## src/rtl/div_32_seq.sv

```systemverilog
// div_32_seq
// ----------
// Multi-cycle integer divider for the EXP4 datapath (DIV / DIVU). It
// computes quotient and remainder by restoring shift-subtract, retiring
// one quotient bit per clock. The control unit stalls while busy is high
// and writes LO <= Q and HI <= R when done pulses.
//
// Ports:
//   clk      : rising-edge clock
//   rst      : asynchronous reset, active-high
//   start    : request pulse, sampled only while idle
//   sign     : 1 = signed (DIV), 0 = unsigned (DIVU), latched with start
//   A        : dividend, latched with start
//   B        : divisor, latched with start
//   busy     : high while a request is in progress
//   done     : one-cycle pulse when Q/R/div_zero are valid
//   Q        : quotient (to LO)
//   R        : remainder (to HI)
//   div_zero : valid with done, 1 = divisor was zero
//
// Timing: start sampled at edge E0. The WIDTH iterations run on edges
// E1..E32, and the sign fix-up with the done pulse happens at E33. A zero
// divisor skips the iterations, so done rises at E1.

module div_32_seq #(
    parameter int WIDTH = 32
) (
    input  logic             clk,
    input  logic             rst,
    input  logic             start,
    input  logic             sign,
    input  logic [WIDTH-1:0] A,
    input  logic [WIDTH-1:0] B,
    output logic             busy,
    output logic             done,
    output logic [WIDTH-1:0] Q,
    output logic [WIDTH-1:0] R,
    output logic             div_zero
);

    localparam int CW = $clog2(WIDTH);

    typedef enum logic [1:0] {
        IDLE,
        RUN,
        FIX
    } state_t;

    state_t state, state_next;

    logic [CW-1:0]    count;
    logic [WIDTH:0]   rem;
    logic [WIDTH-1:0] dvd;
    logic [WIDTH-1:0] dsr;
    logic             sign_q;
    logic             a_neg;
    logic             b_neg;
    logic             zero_q;

    logic [WIDTH-1:0] a_abs;
    logic [WIDTH-1:0] b_abs;
    logic [WIDTH:0]   rem_shift;
    logic [WIDTH:0]   trial;
    logic             last_iter;

    // Magnitudes of the operands for signed requests. The most negative
    // value maps onto itself, which is the correct unsigned magnitude.
    // The remainder path is one bit wider than the operands, so a divisor
    // at or above 2^(WIDTH-1) never wraps. A clear top bit of the trial
    // difference means the subtraction did not borrow, so the quotient
    // bit is 1.
    always_comb begin
        a_abs     = A[WIDTH-1] ? -A : A;
        b_abs     = B[WIDTH-1] ? -B : B;
        rem_shift = {rem[WIDTH-1:0], dvd[WIDTH-1]};
        trial     = rem_shift - {1'b0, dsr};
        last_iter = (count == CW'(WIDTH - 1));
    end

    assign busy = (state != IDLE);

    // State register. A reset abandons any request in flight.
    always_ff @(posedge clk or posedge rst) begin
        if (rst) begin
            state <= IDLE;
        end else begin
            state <= state_next;
        end
    end

    // Next-state logic. A zero divisor skips the iteration phase entirely
    // and goes straight to the result stage.
    always_comb begin
        state_next = state;
        unique case (state)
            IDLE: begin
                if (start) begin
                    state_next = (B == '0) ? FIX : RUN;
                end
            end
            RUN: begin
                if (last_iter) begin
                    state_next = FIX;
                end
            end
            FIX: begin
                state_next = IDLE;
            end
            default: begin
                state_next = IDLE;
            end
        endcase
    end

    // Datapath. On acceptance, dvd holds the magnitude of the dividend,
    // or the raw dividend when the divisor is zero, because that value is
    // returned unchanged as the remainder. During RUN, dvd shifts left
    // while quotient bits are shifted into its LSB, so after the last
    // iteration it holds the unsigned quotient. Q, R and div_zero update
    // only in FIX and hold their values otherwise.
    always_ff @(posedge clk or posedge rst) begin
        if (rst) begin
            count    <= '0;
            rem      <= '0;
            dvd      <= '0;
            dsr      <= '0;
            sign_q   <= 1'b0;
            a_neg    <= 1'b0;
            b_neg    <= 1'b0;
            zero_q   <= 1'b0;
            done     <= 1'b0;
            div_zero <= 1'b0;
            Q        <= '0;
            R        <= '0;
        end else begin
            done <= 1'b0;
            unique case (state)
                IDLE: begin
                    if (start) begin
                        sign_q <= sign;
                        a_neg  <= A[WIDTH-1];
                        b_neg  <= B[WIDTH-1];
                        zero_q <= (B == '0);
                        rem    <= '0;
                        count  <= '0;
                        if (B == '0) begin
                            dvd <= A;
                        end else begin
                            dvd <= sign ? a_abs : A;
                        end
                        dsr <= sign ? b_abs : B;
                    end
                end
                RUN: begin
                    rem   <= trial[WIDTH] ? rem_shift : trial;
                    dvd   <= {dvd[WIDTH-2:0], ~trial[WIDTH]};
                    count <= count + CW'(1);
                end
                FIX: begin
                    done <= 1'b1;
                    if (zero_q) begin
                        Q        <= '1;
                        R        <= dvd;
                        div_zero <= 1'b1;
                    end else begin
                        Q        <= (sign_q && (a_neg != b_neg)) ? -dvd : dvd;
                        R        <= (sign_q && a_neg) ? -rem[WIDTH-1:0]
                                                      : rem[WIDTH-1:0];
                        div_zero <= 1'b0;
                    end
                end
                default: begin
                    done <= 1'b0;
                end
            endcase
        end
    end

endmodule
```

## config.mk

```make
export PLATFORM = asap7
export DESIGN_NAME = div_32_seq
export DESIGN_NICKNAME = d
export VERILOG_FILES = /design/src/rtl/div_32_seq.sv
export SDC_FILE = /design/constraint.sdc
export NUM_CORES = 1
export LEC_CHECK = 0
export ABC_AREA = 1
export BUFFER_PORTS_ARGS = -buffer_cell BUFx4_ASAP7_75t_R
export CAP_MARGIN = 20
export CELL_PAD_IN_SITES_DETAIL_PLACEMENT = 0
export CELL_PAD_IN_SITES_GLOBAL_PLACEMENT = 2
export CORE_AREA = 1 1 24.9 25.1
export CORNER = TC
export CTS_BUF_LIST = BUFx4_ASAP7_75t_R
export CTS_CLUSTER_SIZE = 16
export DETAILED_ROUTE_END_ITERATION = 10
export DIE_AREA = 0 0 25.9 26.1
export PLACE_DENSITY = 0.83
export SLEW_MARGIN = 40
export SYNTH_ARGS = -nofsm -noshare
export SYNTH_HDL_FRONTEND = slang
export SYNTH_SLANG_ARGS = --single-unit
```

## constraint.sdc

```tcl
# times in ps, capacitances in fF
create_clock -name clk -period 610 [get_ports clk]
set_clock_uncertainty 5 [all_clocks]
set_input_delay 61 -clock clk [delete_from_list [all_inputs] [get_ports clk]]
set_output_delay 61 -clock clk [all_outputs]
set_load 0.5 [all_outputs]
```

==> results.md, run 1 <==
* Mapped Cells at ~1900
* Count of buffers from port buffering at 134
* Final setup margin at around 100 ps
* Vias/cell at 7.10
* R2R Setup Slk at roughly 100 ps
* Detailed Route WL at roughly 5600 µm
* RSZ-0062 raised after global routing: no
* CP cell instances: INVx1, FAx1, INVx1, NAND2x1, AOI21x1, NAND2x1, AOI21x1, INVx2, AOI21x1, OAI21x1, NAND2x2, BUFx6f, OAI21x1, OAI21x1
* Gr usage total at 0.103
* Sequential share of the synthesized area at 0.284
* Ant diodes at 0
* Place WS at a little over 100 ps
* GP Congestion at roughly 0.56
* Via count at 16787
* Design area at about 260 µm²
* MaxCap Viol Count at 0
* Vias in the first global route at 15579
* Placement Cell Area at about 250 µm²
* CTS Buf Count at 17
* Final count of hold timing violations at 0
* Iteration-0 DRC Markers at approximately 170
* Routed wire length per instance at between 2 and 2.5 µm
* Worst-path clk slew at 30 ps
* Switching portion of total power at 0.512
* Hold path depth at 5
* Hold_sp: A[6]
* CP Launch Type: register
* R2R depth at 14
* Yosys reg bits at 173
* Crit Path Class: register to register
* Area growth syn-to-layout at 11.5%
* Commonest non-fill, non-tap cells in the layout: 302 x INVx1, 218 x OAI21x1, 209 x NAND2x1, 173 x DFFASRHQNx1, 173 x TIEHIx1
* CTS Buffer Depth at 2
* Critical path arrival at 571 ps
* Die X at 25.9 µm
* Synth top area cells: DFFASRHQNx1 28%, OAI21x1 11%, NAND2x1 7.9%
* Post-route setup TNS at 0 ps
* Worst VDD drop at 4.17 mV
* Clock Sinks at roughly 170
* Final min period at 507 ps
* IO Count at roughly 140
* Drc violations at 0
* Least-Margin Pin Slew at between 150 and 200 ps
* Critical Path Max Stage Delay at ~80 ps
* Post-CTS Hold Buffers at 6
* DRT antenna net count at 0
* Top cell type's share of synthesized area at 0.284
* Worst Hold Class: primary input to register
* Cell variety after synth at 40
* Placed cells at 2321
* Starting Density at 0.407
* F_max at between 1.5 and 2 GHz
* Max-slew violations at 0
* Pint at around 1.7 mW
* Part of the cycle the worst path needs at 0.832
* Total power at ~3.4 mW
* Top_reg_cell synth: DFFASRHQNx1
* NetSw at about 1.7 mW
* Ys Warns at 1
* Yosys top cell by area: DFFASRHQNx1
* Power per cell area at about 13000 nW/µm²
* Skew-Pair Late Insertion Delay at 88 ps
* Hold_ws at 14.4 ps
* Ys async rst share at 1.00
* Largest net degree at the start of global routing at roughly 130
* Sequential Power Share at 0.226
* Final #Nets at between 2000 and 2500
* Most common cell after layout, fill and taps aside: INVx1
* Die area at 676 µm²
* CTS HTree Levels at 4
* Reg area at 65.6 µm²
* Crit-path slowest cell: DFFASRHQNx1
* Ratio of cells with drive above 1 in the final layout at 0.228
* R2R Path Start: rem[0]
* 1st-pass router iterations at 4
* Final setup fails at 0
* Post-route non-filler standard cell count at 2364
* Synthesized area at between 200 and 250 µm²
* Worst setup EP type: register
* Row Count at just under 90
* Mean Syn Cell Area at ~0.12 µm²
* RR Endpoint: rem[6]
* Clk pwr share at 0.058
* Status: complete, no violations
* Normalized max-slew margin at 0.452
* Footprint of the multi-input gates at around 140 µm²
* Post CTS Setup Buffer Count at 0
* CTS root buf: BUFx4
* Hold path endpoint: dvd[6]
* Leakage at around 180 nW
* HPWL Detailed at 4380 µm
* CTS tree: done
* CP Data Required Time at approximately 670 ps
* FILL cells at 3154
* Core area at 567 µm²
* Layout Utilization at 0.454
* Grt ovf at 0
* Global-route wire length before repair at between 8000 and 9000 µm
* Crit path max fanout at 28
* Combinational fraction of design power at 0.716
* CTS resizes at 0
* Die H at between 20 and 30 µm
-- synth_stat cells, types with 5 or more instances --
cell type	instances
BUFx6f	14
NAND3x1	32
AND2x4	9
BUFx3	5
INVx2	7
OA21x2	71
AO22x1	8
BUFx2	64
AOI21x1	108
OR2x2	5
DFFASRHQNx1	173
NAND2x2	7
NAND2x1	209
AND4x1	6
XNOR2x1	10
OR3x1	16
XOR2x2	53
NOR2x1	169
NOR3x1	43
OR4x1	5
OAI21x1	218
OAI22x1	12
AO21x1	139
AOI22x1	16
AND2x2	103
AND3x1	44
INVx1	307
XNOR2x2	30
-- critical path: cells and delay by family (launching register included) --
family	cells	cell delay, ps
buf+inv	4	137
compound gates	6	125
simple gates	3	101
flops	1	80
fa+ha+maj	1	29
-- how the worst max path moves through the flow --
stage,start,endpoint,slack (ps),depth (start not counted)
after global placement,rem[0],rem[7],111,14
after CTS,rem[0],rem[6],101,14
after floorplan,rst,Q[0],72,1
after global routing,rem[0],rem[6],78,14
final,rem[0],rem[6],103,14
after detailed placement,rem[0],rem[6],101,14
-- logic make-up after synthesis --
family | share of synthesized area
AO/OA/AOI/OAI | 0.277
XOR/XNOR | 0.0668
adder cells (fa/ha/maj) | 0.00259
buffers and inverters | 0.0929
flip-flops | 0.284
other | 0.000190
AND/OR/NAND/NOR | 0.277
-- metal layers --
| metal | up-vias | wire length, µm | track usage |
|---|---|---|---|
| M2 | 9560 | 2310 | 0.240 |
| M6 | 0 | 0 | 0 |
| M3 | 669 | 2880 | 0.216 |
| M4 | 94 | 368 | 0.0261 |
| M1 | 6464 | - | - |
| M7 | - | 0 | 0 |
| M5 | 0 | 85 | 0.0162 |
-- cell type report --
cell class / instances / area share
Multi-Input combinational cell: 1332 / 0.559
Sequential cell: 173 / 0.255
Clock buffer: 17 / 0.00674
Inverter: 315 / 0.0546
Clock inverter: 15 / 0.00487
Timing Repair Buffer: 163 / 0.0709
Tap cell: 176 / 0.0199
Tie cell: 173 / 0.0294
-- flip-flops by register name, indices dropped and copies added, names as in the netlist --
name,count
div_zero,1
zero_q,1
sign_q,1
dsr,32
count,5
b_neg,1
a_neg,1
Q,32
state,2
done,1
dvd,32
R,32
rem,32
-- power groups by stage --
stage	clock (mW)	sequential [mW]	combinational, mW
floorplan	0	0.709	2.16
global placement	0	0.778	2.42
detailed placement	0	0.778	2.43
CTS	0.201	0.767	2.43
global route	0.211	0.782	2.56
finish	0.196	0.768	2.44
No activity file was read; power rests on OpenSTA's default activity.
==> inputs of run 2 (changes only) <==
==> constraint.sdc (replaced) <==
# times in ps, capacitances in fF
create_clock -name clk -period 520 [get_ports clk]
set_clock_uncertainty 5 [all_clocks]
set_input_delay 52 -clock clk [delete_from_list [all_inputs] [get_ports clk]]
set_output_delay 52 -clock clk [all_outputs]
set_load 0.5 [all_outputs]
==> results.md, run 2 (same netlist as run 1, synthesis figures left out) <==
* Ratio of cells with drive above 1 in the final layout at 0.240 (+0.0124)
* Worst-path clk slew at 29 ps (-2 ps)
* MaxCap Viol Count at 0 (unchanged)
* Leakage at 178 nW (+0.73%)
* Count of buffers from port buffering at 134 (unchanged)
* Core area at 567 µm² (unchanged)
* CP Launch Type: register
* Most common cell after layout, fill and taps aside: INVx1
* FILL cells at 3112 (-1.3%)
* Worst setup EP type: register
* Global-route wire length before repair at 8740 µm (+0.74%)
* Worst VDD drop at 5.15 mV (+23%)
* RSZ-0062 raised after global routing: no
* Iteration-0 DRC Markers at 257 (+49%)
* Total power at 4.01 mW (+18%)
* Status: complete, no violations
* Vias/cell at 7.08 (-0.26%)
* CTS HTree Levels at 4 (unchanged)
* Normalized max-slew margin at 0.471 (+0.0191)
* Routed wire length per instance at 2.39 µm (+0.12%)
* Layout Utilization at 0.457 (+0.00332)
* R2R Setup Slk at 48 ps (-55 ps)
* Gr usage total at 0.104 (+0.000965)
* Final count of hold timing violations at 0 (unchanged)
* Post-route setup TNS at 0 ps (unchanged)
* Hold path depth at 5 (unchanged)
* Hold_sp: A[10]
* CTS root buf: BUFx4
* RR Endpoint: rem[29]
* Die H at 26.1 µm (unchanged)
* CP Data Required Time at 581 ps (-93 ps)
* Largest net degree at the start of global routing at 75 (-41%)
* Critical path arrival at 533 ps (-38 ps)
* CTS resizes at 0 (unchanged)
* Row Count at 88 (unchanged)
* Starting Density at 0.407 (unchanged)
* Commonest non-fill, non-tap cells in the layout: 303 x INVx1, 218 x OAI21x1, 209 x NAND2x1, 173 x DFFASRHQNx1, 173 x TIEHIx1
* CTS Buffer Depth at 2 (unchanged)
* CTS Buf Count at 17 (unchanged)
* Final setup fails at 0 (unchanged)
* Grt ovf at 0 (unchanged)
* Detailed Route WL at 5740 µm (+1.7%)
* IO Count at 135 (unchanged)
* Part of the cycle the worst path needs at 0.908 (+0.0759)
* Crit Path Class: register to register
* R2R Path Start: dsr[0]
* GP Congestion at 0.573 (+1.9%)
* Ant diodes at 0 (unchanged)
* CTS tree: done
* Power per cell area at 15500 nW/µm² (+17%)
* Die X at 25.9 µm (unchanged)
* Worst Hold Class: primary input to register
* R2R depth at 15 (+1)
* Drc violations at 0 (unchanged)
* 1st-pass router iterations at 3 (-1)
* Clock Sinks at 173 (unchanged)
* Final min period at 472 ps (-35.4 ps)
* Vias in the first global route at 15718 (+0.89%)
* Die area at 676 µm² (unchanged)
* HPWL Detailed at 4540 µm (+3.7%)
* Final #Nets at 2282 (+1.7%)
* Area growth syn-to-layout at 12.3%
* Max-slew violations at 0 (unchanged)
* F_max at 2.12 GHz (+7.5%)
* Crit path max fanout at 23 (-18%)
* DRT antenna net count at 0 (unchanged)
* Via count at 17006 (+1.3%)
* Hold path endpoint: dvd[10]
* Least-Margin Pin Slew at 169 ps (-6.10 ps)
* Skew-Pair Late Insertion Delay at 86 ps (about the same)
run 2: cell types whose count changed in the layout (fill, tap and decap cells not counted), moves of 2 or more:
cell and delta:
BUFx3 +21, BUFx2 +16, BUFx6f +8, INVx3 -3
INVx4 +3, BUFx10 -2, BUFx24 -2, INVx5 -2
INVx6 -2
run 2: stage by stage:
step,cells,hold slack [ps],setup WS (ps),cell area [µm²]
after CTS,2386,0.644,56.4,258
after global placement,2345,53.4,67.0,254
final,2401,9.57,48.0,259
after floorplan,2078,50.8,111,238
after detailed placement,2347,52.8,57.9,254
after global routing,2401,0.0355,33.2,259
run 2: how the worst max path moves through the flow:
stage / start / to / slack, ps / cells past startpoint
after CTS: dsr[0] / rem[20] / 56 / 15
after floorplan: rem[0] / rem[2] / 111 / 14
after detailed placement: dsr[0] / rem[19] / 58 / 15
after global placement: dsr[0] / rem[27] / 67 / 15
final: dsr[0] / rem[29] / 48 / 15
after global routing: dsr[0] / rem[28] / 33 / 15
run 2: area by class of cell:
cell class              count  area, µm²  area share
clock inverters            13      0.977     0.00377
well taps                 176       5.13      0.0198
multi-input cells        1332        144       0.555
inverters                 315       14.0      0.0542
flip-flops and latches    173       65.6       0.253
tie cells                 173       7.57      0.0292
clock buffers              18       1.84     0.00709
repair buffers            201       20.3      0.0784
run 2: critical path: stages, from the launching register on:
cell         delay [ps]
DFFASRHQNx1          73
INVx1                22
NAND2x1              25
FAx1                 25
INVx1                21
NAND2x1              16
AOI21x1              27
NAND2x1              15
AOI21x1              28
INVx2                12
AOI21x1              14
OAI21x1              25
NAND2x2              50
BUFx6f               43
OAI21x1              19
OAI21x1              16
run 2: layer usage:
layer / GRT usage / vias up / routed length (µm)
M5: 0.0171 / 0 / 89
M4: 0.0214 / 74 / 341
M3: 0.217 / 685 / 2910
M6: 0 / 0 / 0
M7: 0 / - / 0
M2: 0.248 / 9711 / 2390
M1: - / 6536 / -
run 2: what timing repair did:
action | 4_1_cts | 5_1_grt
setup buffers | 0 | 0
hold endpoints to repair | 63 | 15
hold buffers | 8 | 14
run 2: where the power goes:
group          switching (mW)  internal, mW
logic                    1.67          1.23
clock network           0.148        0.0716
registers               0.234         0.658
total                    2.05          1.96
